## src/rtl/layer_sequencer.sv

```systemverilog
// layer_sequencer: runs conv1 -> conv2 -> conv3 and, between layers, streams
// each layer's output memory into the next layer's input memory one word per
// cycle. The host only loads layer-1 data and weights and pulses start.
module layer_sequencer #(
    parameter int ADDR_W     = 16,
    parameter int DATA_W     = 8,
    parameter int COPY12_LEN = 8192,
    parameter int COPY23_LEN = 1024
) (
    input  logic              clk,
    input  logic              nreset,
    input  logic              start,
    input  logic [2:0]        conv_finish,
    output logic [2:0]        en_conv,
    output logic [2:0]        rd_sel,
    output logic [ADDR_W-1:0] rd_addr,
    input  logic [DATA_W-1:0] rd_data,
    output logic [1:0]        wr_en,
    output logic [ADDR_W-1:0] wr_addr,
    output logic [DATA_W-1:0] wr_data,
    output logic [1:0]        layer,
    output logic              busy,
    output logic              done
);

    // One extra counter bit so a copy of 2^ADDR_W words reaches its terminal count.
    localparam int CW = ADDR_W + 1;
    localparam logic [CW-1:0] LEN12 = CW'(COPY12_LEN);
    localparam logic [CW-1:0] LEN23 = CW'(COPY23_LEN);

    typedef enum logic [2:0] {
        S_IDLE, S_RUN1, S_COPY1, S_RUN2, S_COPY2, S_RUN3, S_FIN
    } state_t;

    state_t            state_q, state_d;
    logic [CW-1:0]     cnt_q, cnt_d;
    logic [2:0]        en_conv_q, en_conv_d;
    logic [2:0]        rd_sel_q, rd_sel_d;
    logic [ADDR_W-1:0] rd_addr_q, rd_addr_d;
    logic [1:0]        wr_en_q, wr_en_d;
    logic [ADDR_W-1:0] wr_addr_q, wr_addr_d;
    logic [1:0]        layer_q, layer_d;
    logic              busy_q, busy_d;
    logic              done_q, done_d;

    logic              in_copy, rd_active, in_copy_next, rd_next;
    logic [CW-1:0]     cur_len, next_len;

    // Next state, copy counter and the next value of every registered output.
    always_comb begin
        state_d      = state_q;
        cnt_d        = '0;
        en_conv_d    = 3'b000;
        rd_sel_d     = 3'b000;
        rd_addr_d    = '0;
        wr_en_d      = 2'b00;
        wr_addr_d    = '0;
        layer_d      = 2'd0;
        busy_d       = 1'b0;
        done_d       = 1'b0;

        // A read is issued in the current cycle while the counter is below the length.
        in_copy   = (state_q == S_COPY1) || (state_q == S_COPY2);
        cur_len   = (state_q == S_COPY2) ? LEN23 : LEN12;
        rd_active = in_copy && (cnt_q < cur_len);

        unique case (state_q)
            S_IDLE:  if (start)          state_d = S_RUN1;
            S_RUN1:  if (conv_finish[0]) state_d = S_COPY1;
            S_COPY1: if (!rd_active)     state_d = S_RUN2;
            S_RUN2:  if (conv_finish[1]) state_d = S_COPY2;
            S_COPY2: if (!rd_active)     state_d = S_RUN3;
            S_RUN3:  if (conv_finish[2]) state_d = S_FIN;
            S_FIN:                       state_d = S_IDLE;
            default:                     state_d = S_IDLE;
        endcase

        // Counter advances only while reads remain; it is zero on every copy entry.
        if (rd_active) cnt_d = cnt_q + 1'b1;

        // Read side for the next cycle, derived from the next state and count.
        in_copy_next = (state_d == S_COPY1) || (state_d == S_COPY2);
        next_len     = (state_d == S_COPY2) ? LEN23 : LEN12;
        rd_next      = in_copy_next && (cnt_d < next_len);
        if (rd_next) begin
            rd_sel_d  = (state_d == S_COPY1) ? 3'b001 : 3'b010;
            rd_addr_d = cnt_d[ADDR_W-1:0];
        end

        // Write side trails the read by one cycle, matching the memory read latency.
        if (rd_active) begin
            wr_en_d   = (state_q == S_COPY1) ? 2'b01 : 2'b10;
            wr_addr_d = cnt_q[ADDR_W-1:0];
        end

        unique case (state_d)
            S_RUN1:  begin en_conv_d = 3'b001; layer_d = 2'd1; end
            S_COPY1: layer_d = 2'd1;
            S_RUN2:  begin en_conv_d = 3'b010; layer_d = 2'd2; end
            S_COPY2: layer_d = 2'd2;
            S_RUN3:  begin en_conv_d = 3'b100; layer_d = 2'd3; end
            S_FIN:   begin layer_d = 2'd3; done_d = 1'b1; end
            default: layer_d = 2'd0;
        endcase
        busy_d = (state_d != S_IDLE);
    end

    // State, counter and output registers; reset aborts any run immediately.
    always_ff @(posedge clk or negedge nreset) begin
        if (!nreset) begin
            state_q   <= S_IDLE;
            cnt_q     <= '0;
            en_conv_q <= 3'b000;
            rd_sel_q  <= 3'b000;
            rd_addr_q <= '0;
            wr_en_q   <= 2'b00;
            wr_addr_q <= '0;
            layer_q   <= 2'd0;
            busy_q    <= 1'b0;
            done_q    <= 1'b0;
        end else begin
            state_q   <= state_d;
            cnt_q     <= cnt_d;
            en_conv_q <= en_conv_d;
            rd_sel_q  <= rd_sel_d;
            rd_addr_q <= rd_addr_d;
            wr_en_q   <= wr_en_d;
            wr_addr_q <= wr_addr_d;
            layer_q   <= layer_d;
            busy_q    <= busy_d;
            done_q    <= done_d;
        end
    end

    assign en_conv = en_conv_q;
    assign rd_sel  = rd_sel_q;
    assign rd_addr = rd_addr_q;
    assign wr_en   = wr_en_q;
    assign wr_addr = wr_addr_q;
    assign layer   = layer_q;
    assign busy    = busy_q;
    assign done    = done_q;
    // rd_data already comes out of the memory's read register and lines up with
    // the registered write strobe; it is forced to zero whenever no write is issued.
    assign wr_data = (wr_en_q != 2'b00) ? rd_data : '0;

endmodule

```

## config.mk

```make
export PLATFORM = asap7
export DESIGN_NAME = layer_sequencer
export DESIGN_NICKNAME = d
export VERILOG_FILES = /design/src/rtl/layer_sequencer.sv
export SDC_FILE = /design/constraint.sdc
export NUM_CORES = 1
export LEC_CHECK = 0
export BUFFER_PORTS_ARGS = -buffer_cell BUFx2_ASAP7_75t_R
export CAP_MARGIN = 20
export CELL_PAD_IN_SITES_DETAIL_PLACEMENT = 2
export CELL_PAD_IN_SITES_GLOBAL_PLACEMENT = 2
export CORE_MARGIN = 1.5
export CORE_UTILIZATION = 35
export CORNER = TC
export CTS_BUF_LIST = BUFx16f_ASAP7_75t_R
export CTS_CLUSTER_DIAMETER = 10
export DETAILED_ROUTE_END_ITERATION = 8
export GPL_TIMING_DRIVEN = 0
export HOLD_SLACK_MARGIN = 15.0
export PLACE_DENSITY_LB_ADDON = 0.1
export SETUP_SLACK_MARGIN = 10.0
export SLEW_MARGIN = 20
export SYNTH_ARGS = -nofsm -noshare
export SYNTH_HDL_FRONTEND = slang
export SYNTH_SLANG_ARGS = --single-unit
```

## constraint.sdc

```tcl
# times in ps, capacitances in fF
create_clock -name clk -period 570 [get_ports clk]
set_input_delay 114 -clock clk [delete_from_list [all_inputs] [get_ports clk]]
set_output_delay 114 -clock clk [all_outputs]
set_load 0.5 [all_outputs]
```

==> impl_metrics.tcl, run 1 <==
set metrics [dict create \
    yosys.area.top_type "DFFASRHQNx1" \
    placed_area_sq_um 37.9 \
    setup.worst_path.start_class "register" \
    cts_setup_buffers 0 \
    rr_startpoint "rd_addr[0]" \
    grt_pass1_wl_um 984 \
    clk_pin_slew_worst_paths_ps 11 \
    yosys.cell_types.count 27 \
    grt_max_degree 43 \
    io_pins 66 \
    grt_pass1_vias 2072 \
    irDropWorstVdd_uv 1650 \
    wl_per_cell_um 1.51 \
    multi_input_area_sq_um 9.46 \
    fin_worst_skew_ps 2.47 \
    m2_usage_pct 10.5 \
    initial_core_util_pct 36.3 \
    dp_hpwl_um 488 \
    setup_viol 0 \
    period_minus_slack_ps 324 \
    wl_um 602 \
    h-tree-depth 2 \
    worst_setup_path_end_kind "register" \
    num_antenna_cells 0 \
    status "complete, no violations" \
    syn2layout_area_growth_pct 33.9 \
    finalPower_mw 0.163 \
    hold_depth 1 \
    die_y_um 12.2 \
    fp.coreArea_sq_um 81.8 \
    port_buffers 58 \
    yosys_warnings 1 \
    cp.arrival_ps 347 \
    m4_usage_pct 1.54 \
    worstPathMaxFanout 6 \
    cellPowerDensity_nw_per_um2 4100 \
    vias 2026 \
    worst_pin_slew_ps 184 \
    final_hold_viol_count 0 \
    slew_viol_final 0 \
    synth_area_leaders "DFFASRHQNx1 (54%), AND2x2 (8.2%), INVx1 (7.1%)" \
    final_cell_area_sq_um 39.8 \
    finish.utilization_pct 48.6 \
    drive_gt1_share_pct 41.0 \
    via_per_inst 5.09 \
    crit_slowest_cell "DFFASRHQNx1" \
    tns_ps 0 \
    top_usage_layer "M3" \
    reg2reg_to "cnt_q[13]" \
    syn_area_sq_um 29.7 \
    worstPathCellList "OR5x1, BUFx3, OR4x1, OR3x1, OR4x1, INVx1" \
    synthDominantCellAreaShare_pct 53.6 \
    cts_tree "built" \
    cp-startpoint "rd_addr[0]" \
    maxCapViolCount 0 \
    cts.sinks 42 \
    fp.dieW_um 12.2 \
    synth_comb_area_leader "simple AND/OR/NAND/NOR gates" \
    overflow 0 \
    max-slew-margin-rel_pct 42.5 \
    synth-xor-area-share_pct 1.08 \
    cts-root-buf "BUFx16f" \
    leakage_nw 34.6 \
    place.gp.congestion 0.500 \
    synthSimpleGateAreaFrac_pct 23.9 \
    drc_errors 0 \
    worstRegToRegCells 6 \
    ant_nets 0 \
    rsz0062_at_grt "no" \
    die_area_sq_um 149 \
    synth_cells 219 \
    cp_data_required_time_ps 593 \
    synthAdderAreaFrac_pct 0 \
    use_m3_pct 10.7 \
    synth_compound_area_share_pct 6.92 \
    drt-pass1-iter-count 2 \
    hold_start "rd_addr[12]" \
    hold_class "reg -> reg" \
    path_class "reg -> reg" \
    numCtsBuffers 5 \
    rrSetupSlack_ps 246 \
    drtIter0Drc 37 \
    nets 345 \
    worstSkewPairLatency_ps 40 \
    grt_util_all_layers_pct 5.13 \
    fmax_mhz 3090 \
    synth-seq-cells 42 \
    cpMostUsedCell "OR4x1" \
    post-route-period-util_pct 56.8 \
    clockBufferDepth 2 \
    fp-row-count 33 \
    endpoint "cnt_q[13]" \
    fillers 607 \
    cts_hold_buffers 0 \
    regArea_sq_um 15.9 \
    cts-resized-gates 0 \
    slowest_delay_ps 74 \
    avgSynthCellArea_sq_um 0.136 \
    ys_seq_area_share_pct 53.6 \
]
[cells by family after synthesis]
group,count (synthesis)
compound gates,18
flops,42
buf+inv,77
xor+xnor,2
other cells,2
simple gates,78
[metrics by stage]
stage / hold WS (ps) / worst slack [ps] / std cells
3_3_place_gp: 71.2 / 247 / 390
4_1_cts: 71.9 / 245 / 398
5_1_grt: 73.6 / 238 / 398
3_5_place_dp: 71.7 / 245 / 390
6_report: 71.6 / 246 / 398
2_1_floorplan: 67.9 / 263 / 266
[layout by cell type, fill, tap and decap left out, types with 4 or more instances in the layout]
cell and instances:
BUFx2 86, AND2x2 28, TIELOx1 7, OR3x1 6, AO21x1 4, INVx1 48, DFFASRHQNx1 42, NAND2x1 14
OR2x2 4, BUFx16f 5, TIEHIx1 42, OAI21x1 4, AND3x1 16
[flip-flops by register name, summed over array words and instances, names as in the netlist]
signal   count
rd_addr     13
wr_addr     13
en_conv      3
state_q      3
cnt_q        2
layer        2
rd_sel       2
wr_en        2
busy         1
done         1
[area by class of cell]
cell class,count,area share [%]
plain buffers,29,5.35
clock buffers,5,4.03
clock inverters,3,0.623
inverters,48,5.28
multi-input cells,98,23.8
flip-flops and latches,42,40.0
well taps,66,4.84
tie cells,49,5.39
repair buffers,58,10.6
[worst min path at each step]
| stage | endpoint | slack (ps) |
|---|---|---|
| 2_1_floorplan | rd_addr[12] | 68 |
| 3_3_place_gp | rd_addr[12] | 71 |
| 3_5_place_dp | rd_addr[12] | 72 |
| 4_1_cts | rd_addr[12] | 72 |
| 5_1_grt | rd_addr[12] | 74 |
| 6_report | rd_addr[12] | 72 |
[report_power, final]
part,leakage [nW],switching [mW],total [mW],internal [mW]
Clock,2.84,0.0369,0.100,0.0631
Sequential,6.59,0,0.0542,0.0542
Combinational,25.1,0.00520,0.00875,0.00353
[Yosys cell counts]
cell type	n
AND2x2	28
AND3x1	16
AND4x1	1
AND4x2	1
AO21x1	4
AO31x2	1
AO32x1	1
AOI21x1	3
BUFx2	28
BUFx3	1
DFFASRHQNx1	42
INVx1	48
NAND2x1	14
NAND3x1	1
NOR2x1	2
NOR3x1	1
OA211x2	2
OA21x2	3
OAI21x1	4
OR2x2	4
OR3x1	6
OR4x1	3
OR5x1	1
TIEHIx1	1
TIELOx1	1
XNOR2x2	1
XOR2x2	1
[routing by layer]
layer / up-vias / wire length [um]
M2: 1089 / 236
M4: 44 / 31
M7: - / 0
M3: 81 / 296
M6: 0 / 0
M5: 0 / 38
M1: 812 / -
[worst max-delay path, delay by kind of cell (launching register included)]
family	cells	cell delay [ps]
buf+inv	2	37
flops	1	74
simple gates	4	194
No activity file was read; power rests on OpenSTA's default activity.
==> inputs of run 2 (changes only) <==
--- a/config.mk
+++ b/config.mk
@@ -10,7 +10,7 @@
 export CELL_PAD_IN_SITES_DETAIL_PLACEMENT = 2
 export CELL_PAD_IN_SITES_GLOBAL_PLACEMENT = 2
 export CORE_MARGIN = 1.5
-export CORE_UTILIZATION = 35
+export CORE_UTILIZATION = 29
 export CORNER = TC
 export CTS_BUF_LIST = BUFx16f_ASAP7_75t_R
 export CTS_CLUSTER_DIAMETER = 10
==> constraint.sdc (replaced) <==
# times in ps, capacitances in fF
create_clock -name clk -period 280 [get_ports clk]
set_input_delay 56 -clock clk [delete_from_list [all_inputs] [get_ports clk]]
set_output_delay 56 -clock clk [all_outputs]
set_load 0.5 [all_outputs]
==> impl_metrics.tcl, run 2 (synthesis gave the netlist of run 1 again) <==
set metrics [dict create \
    status "finished with violations" \
    violations "setup timing" \
    hold_class "in -> reg" \
    rsz0062_at_grt "yes" \
    nets 357 \
    slew_viol_final 0 \
    die_area_sq_um 172 \
    worst_setup_path_end_kind "register" \
    grt_pass1_vias 2132 \
    layout_common_cells "BUFx2 (80), INVx1 (46), DFFASRHQNx1 (42), TIEHIx1 (42), AND2x2 (28)" \
    finalPower_mw 0.323 \
    dp_hpwl_um 479 \
    fmax_mhz 3460 \
    worst_pin_slew_ps 190 \
    mostFrequentLayoutCell "BUFx2" \
    finish.utilization_pct 40.9 \
    post-route-period-util_pct 103 \
    worstPathCellList "OR5x1, BUFx3, OR4x1, OR3x1, OR4x1, INVx1" \
    die_y_um 13.1 \
    setup_viol 2 \
    cp.arrival_ps 311 \
    wl_um 639 \
    worst_slack_ps -9.10 \
    preCtsSetupSlack_ps -41.1 \
    drc_errors 0 \
    grt_pass1_wl_mm 1.06 \
    wl_per_cell_um 1.53 \
    setup.worst_path.start_class "register" \
    fp.dieW_um 13.1 \
    slowest_delay_ps 60 \
    fp-row-count 37 \
    max-slew-margin-rel_pct 40.6 \
    port_buffers 58 \
    via_per_inst 4.97 \
    grt_max_degree 43 \
    rrSetupSlack_ps -9 \
    period_minus_slack_ps 289 \
    drt-pass1-iter-count 3 \
    worstSkewPairLatency_ps 41 \
    crit_slowest_cell "DFFASRHQNx1" \
    cp_data_required_time_ps 302 \
    drive_gt1_share_pct 44.0 \
    syn2layout_area_growth_pct 39.0 \
    initial_core_util_pct 29.4 \
    clockBufferDepth 2 \
    cellPowerDensity_nw_per_um2 7830 \
    cts_hold_buffers 0 \
    clk_pin_slew_worst_paths_ps 11 \
    fin_hold_ws_ps 35.7 \
    io_pins 66 \
    place.gp.congestion 0.491 \
    num_antenna_cells 0 \
    h-tree-depth 2 \
    path_class "reg -> reg" \
    irDropWorstVdd_uv 2790 \
    vias 2073 \
    numCtsBuffers 5 \
    maxCapViolCount 0 \
    tns_ps -14.8 \
    overflow 0 \
    cts_tree "built" \
    worstPathMaxFanout 4 \
    final_hold_viol_count 0 \
    ant_nets 0 \
    leakage_nw 38.0 \
    grt_util_all_layers_pct 4.75 \
    fin_worst_skew_ps 2.87 \
    fp.coreArea_sq_um 101 \
    cts.sinks 42 \
    cpMostUsedCell "OR4x1" \
    fillers 674 \
    drtIter0Drc 18 \
    cts-root-buf "BUFx16f" \
]
-- run 2: cell type report --
cell class / instances / area, sq um / share of cell area (%)
Sequential cell: 42 / 15.9 / 38.6
Multi-Input combinational cell: 98 / 9.59 / 23.2
Timing Repair Buffer: 72 / 5.45 / 13.2
Buffer: 27 / 2.16 / 5.23
Tap cell: 74 / 2.16 / 5.23
Tie cell: 49 / 2.14 / 5.19
Inverter: 48 / 2.13 / 5.16
Clock buffer: 5 / 1.60 / 3.88
Clock inverter: 2 / 0.131 / 0.318
-- run 2: repair_timing --
action	4_1_cts	5_1_grt
setup buffers	12	2
resized for setup	8	5
pin swaps	6	3
endpoints found under the setup margin	28	21
-- run 2: metrics by stage --
| step | cell area, sq um | cells |
|---|---|---|
| 2_1_floorplan | 31.8 | 266 |
| 3_3_place_gp | 38.2 | 398 |
| 3_5_place_dp | 38.2 | 398 |
| 4_1_cts | 41.0 | 415 |
| 5_1_grt | 41.3 | 417 |
| 6_report | 41.3 | 417 |
-- run 2: worst max-delay path: cells and delay by family, from the launching register on --
| family | cells | cell delay (ps) |
|---|---|---|
| and+or+nand+nor | 4 | 176 |
| DFF | 1 | 60 |
| buffers and inverters | 2 | 33 |
-- run 2: where the power goes --
part	internal, mW	switching [mW]	leakage (nW)	total, mW
combinational	0.00718	0.0106	28.7	0.0178
sequential	0.110	0	6.59	0.110
clock	0.126	0.0698	2.69	0.195
-- run 2: final timing paths --
path | from | end | cells past startpoint
setup / recovery | rd_addr[1] | cnt_q[13] | 6
hold / removal | conv_finish[2] | done | 2
setup reg to reg | rd_addr[1] | cnt_q[13] | 6
hold reg to reg | rd_addr[12] | rd_addr[12] | 2
max in group asynchronous | nreset | wr_addr[3] | 1
min in group asynchronous | nreset | done | 1
-- run 2: routing by layer --
layer | GRT usage [%] | share of wire [%] | wire length, um
M4 | 1.71 | 5.8 | 37
M6 | 0 | 0 | 0
M5 | 2.38 | 6.4 | 41
M7 | 0 | 0 | 0
M2 | 9.69 | 40 | 253
M3 | 9.47 | 48 | 306
==> inputs of run 3 (changes only) <==
--- a/config.mk
+++ b/config.mk
@@ -5,12 +5,13 @@
 export SDC_FILE = /design/constraint.sdc
 export NUM_CORES = 1
 export LEC_CHECK = 0
+export ABC_AREA = 1
 export BUFFER_PORTS_ARGS = -buffer_cell BUFx2_ASAP7_75t_R
 export CAP_MARGIN = 20
 export CELL_PAD_IN_SITES_DETAIL_PLACEMENT = 2
 export CELL_PAD_IN_SITES_GLOBAL_PLACEMENT = 2
 export CORE_MARGIN = 1.5
-export CORE_UTILIZATION = 29
+export CORE_UTILIZATION = 30
 export CORNER = TC
 export CTS_BUF_LIST = BUFx16f_ASAP7_75t_R
 export CTS_CLUSTER_DIAMETER = 10
==> impl_metrics.tcl, run 3 <==
set metrics [dict create \
    status "complete, no violations" \
    fmax_mhz 3810 \
    wl_per_cell_um 1.54 \
    swShare_pct 37.2 \
    synth_commonest_cells "INVx1 (53), DFFASRHQNx1 (42), BUFx2 (20)" \
    yosys.area.top_type "DFFASRHQNx1" \
    rr_startpoint "state_q[1]" \
    rrSetupSlack_ps 18 \
    syn_area_sq_um 30.8 \
    p_seq_share_pct 24.0 \
    worstSkewPairLatency_ps 41 \
    period_minus_slack_ps 262 \
    yosys_warnings 1 \
    synth_area_leaders "DFFASRHQNx1 (52%), INVx1 (7.5%), AND2x2 (5.4%)" \
    place.gp.congestion 0.495 \
    dp.cells 402 \
    worst_setup_path_end_kind "register" \
    yosys.cell_types.count 27 \
    placed_area_sq_um 39.2 \
    h-tree-depth 2 \
    synth_ff_type "DFFASRHQNx1" \
    crit_slowest_cell "DFFASRHQNx1" \
    grt_pass1_wl_mm 1.07 \
    dr_wl_m4_um 42 \
    cts-root-buf "BUFx16f" \
    mostFrequentLayoutCell "BUFx2" \
    num_antenna_cells 0 \
    grt_max_degree 43 \
    fin_hold_ws_ps 32.1 \
    nets 362 \
    port_buffers 58 \
    finish.utilization_pct 42.5 \
    crit_buf_inv 2 \
    clkPwrFrac_pct 28.6 \
    slew_viol_final 0 \
    ys_seq_area_share_pct 51.7 \
    synth-seq-cells 42 \
    cts.sinks 42 \
    fp.dieW_um 13.1 \
    postSynth.asyncResetShare_pct 100 \
    cp_data_required_time_ps 302 \
    fin_worst_skew_ps 2.70 \
    m2_usage_pct 10.1 \
    cts_tree "built" \
    die_area_sq_um 172 \
    drt-pass1-iter-count 3 \
    grt_util_all_layers_pct 4.76 \
    p_int_mw 0.439 \
    setup_viol 0 \
    synth.most_common_cell "INVx1" \
    cellPowerDensity_nw_per_um2 16300 \
    worstPathMaxFanout 6 \
    hold_end "en_conv[2]" \
    io_pins 66 \
    hold_class "in -> reg" \
    initial_core_util_pct 30.5 \
    irDropWorstVdd_uv 5250 \
    syn2layout_area_growth_pct 39.5 \
    hold_start "conv_finish[2]" \
    fp.coreArea_sq_um 101 \
    dp_hpwl_um 503 \
    hold_depth 2 \
    drtIter0Drc 38 \
    wl_m2_um 269 \
    path_class "reg -> reg" \
    drive_gt1_share_pct 44.4 \
    vias 2105 \
    worstPathCellList "INVx3, NOR2x2, NAND2x2, OAI21x1, NOR2x2, BUFx6f, OA21x2, OA21x2" \
    drc_errors 0 \
    max-slew-margin-rel_pct 41.4 \
    layout_common_cells "BUFx2 (78), INVx1 (52), DFFASRHQNx1 (42), TIEHIx1 (42), AND2x2 (18)" \
    fp-row-count 37 \
    top_usage_layer "M2" \
    maxCapViolCount 0 \
    rsz0062_at_grt "yes" \
    dr_wl_m3_um 318 \
    via_per_inst 4.98 \
    worst_pin_slew_ps 187 \
    fillers 667 \
    grt_pass1_vias 2147 \
    final_cell_area_sq_um 42.9 \
    cp.arrival_ps 285 \
    leakage_nw 34.4 \
    setup.worst_path.start_class "register" \
    finalPower_mw 0.700 \
    synth_cells 223 \
    clockBufferDepth 2 \
    slowest_delay_ps 68 \
    wl_um 652 \
    reg2reg_to "rd_addr[5]" \
    p_sw_mw 0.260 \
    p_comb_share_pct 47.3 \
    worstRegToRegCells 8 \
    synthDominantCellAreaShare_pct 51.7 \
    die_y_um 13.1 \
    clk_pin_slew_worst_paths_ps 11 \
    numCtsBuffers 5 \
    ant_nets 0 \
    m4_usage_pct 1.82 \
    avgSynthCellArea_sq_um 0.138 \
    final_hold_viol_count 0 \
    layout.cells.non_filler 423 \
    crit_family "flip-flops" \
    use_m3_pct 9.61 \
    post-route-period-util_pct 93.7 \
    overflow 0 \
]
-- run 3: changes by cell type in the layout (fill, tap and decap cells not counted), moves of 6 or more --
| cell | change |
|---|---|
| NAND2x1 | -6 |
| NOR2x1 | +14 |
| AND3x1 | -9 |
| INVx1 | +6 |
| OA21x2 | +11 |
| AND2x2 | -10 |
-- run 3: worst reg2reg max path, delay by kind of cell (launching register included) --
| family | cells | stage delay (ps) |
|---|---|---|
| flops | 1 | 68 |
| buf+inv | 2 | 46 |
| simple gates | 3 | 64 |
| compound gates | 3 | 66 |
-- run 3: how the worst max path moves through the flow --
stage,startpoint,end,cells past startpoint
5_1_grt,rd_addr[1],rd_sel[0],8
3_5_place_dp,state_q[1],wr_addr[7],8
6_report,state_q[1],rd_addr[5],8
2_1_floorplan,state_q[1],en_conv[2],8
4_1_cts,state_q[2],rd_sel[0],9
3_3_place_gp,state_q[1],wr_addr[9],8
-- run 3: power by group through the flow --
| stage | Clock (mW) | Combinational, mW | Sequential, mW |
|---|---|---|---|
| 6_report | 0.200 | 0.331 | 0.168 |
| 5_1_grt | 0.210 | 0.352 | 0.169 |
| 4_1_cts | 0.204 | 0.296 | 0.169 |
| 3_5_place_dp | 0 | 0.272 | 0.176 |
| 3_3_place_gp | 0 | 0.271 | 0.176 |
| 2_1_floorplan | 0 | 0.206 | 0.175 |
-- run 3: kinds of logic after synthesis --
logic type	Yosys count	synth area share, %
other	2	0.284
and+or+nand+nor	67	22.7
AOI/OAI and AO/OA	31	10.5
buffers and inverters	80	14.3
xor gates and xnor gates	1	0.521
DFF	42	51.7
-- run 3: area by class of cell --
type                       instances  area [sq um]  area share (%)
tie                               49          2.14            4.99
clock buffer                       5          1.60            3.74
tap                               74          2.16            5.03
inverter                          57          2.61            6.08
buffer                            23          1.98            4.62
timing repair buffer              71          5.42            12.6
sequential                        42          15.9            37.1
multi-input combinational         99          10.9            25.3
clock inverter                     3         0.204           0.476
-- run 3: metrics by stage --
stage	TNS [ps]	setup slack [ps]
floorplan	0	12.4
global placement	-133	-11.9
detailed placement	-164	-14.3
CTS	0	12.3
global route	0	6.82
finish	0	17.6
-- run 3: per-layer routing --
layer | share of wire (%) | up-vias
M7 | 0 | -
M1 | - | 831
M6 | 0 | 0
M2 | 41 | 1157
M5 | 3.5 | 0
M4 | 6.4 | 37
M3 | 49 | 80
-- run 3: timing repair --
item	in CTS	in global routing
gates resized for setup	6	5
pin swaps	3	11
setup endpoints to repair	27	12
setup buffers	3	10
hold buffers	0	0
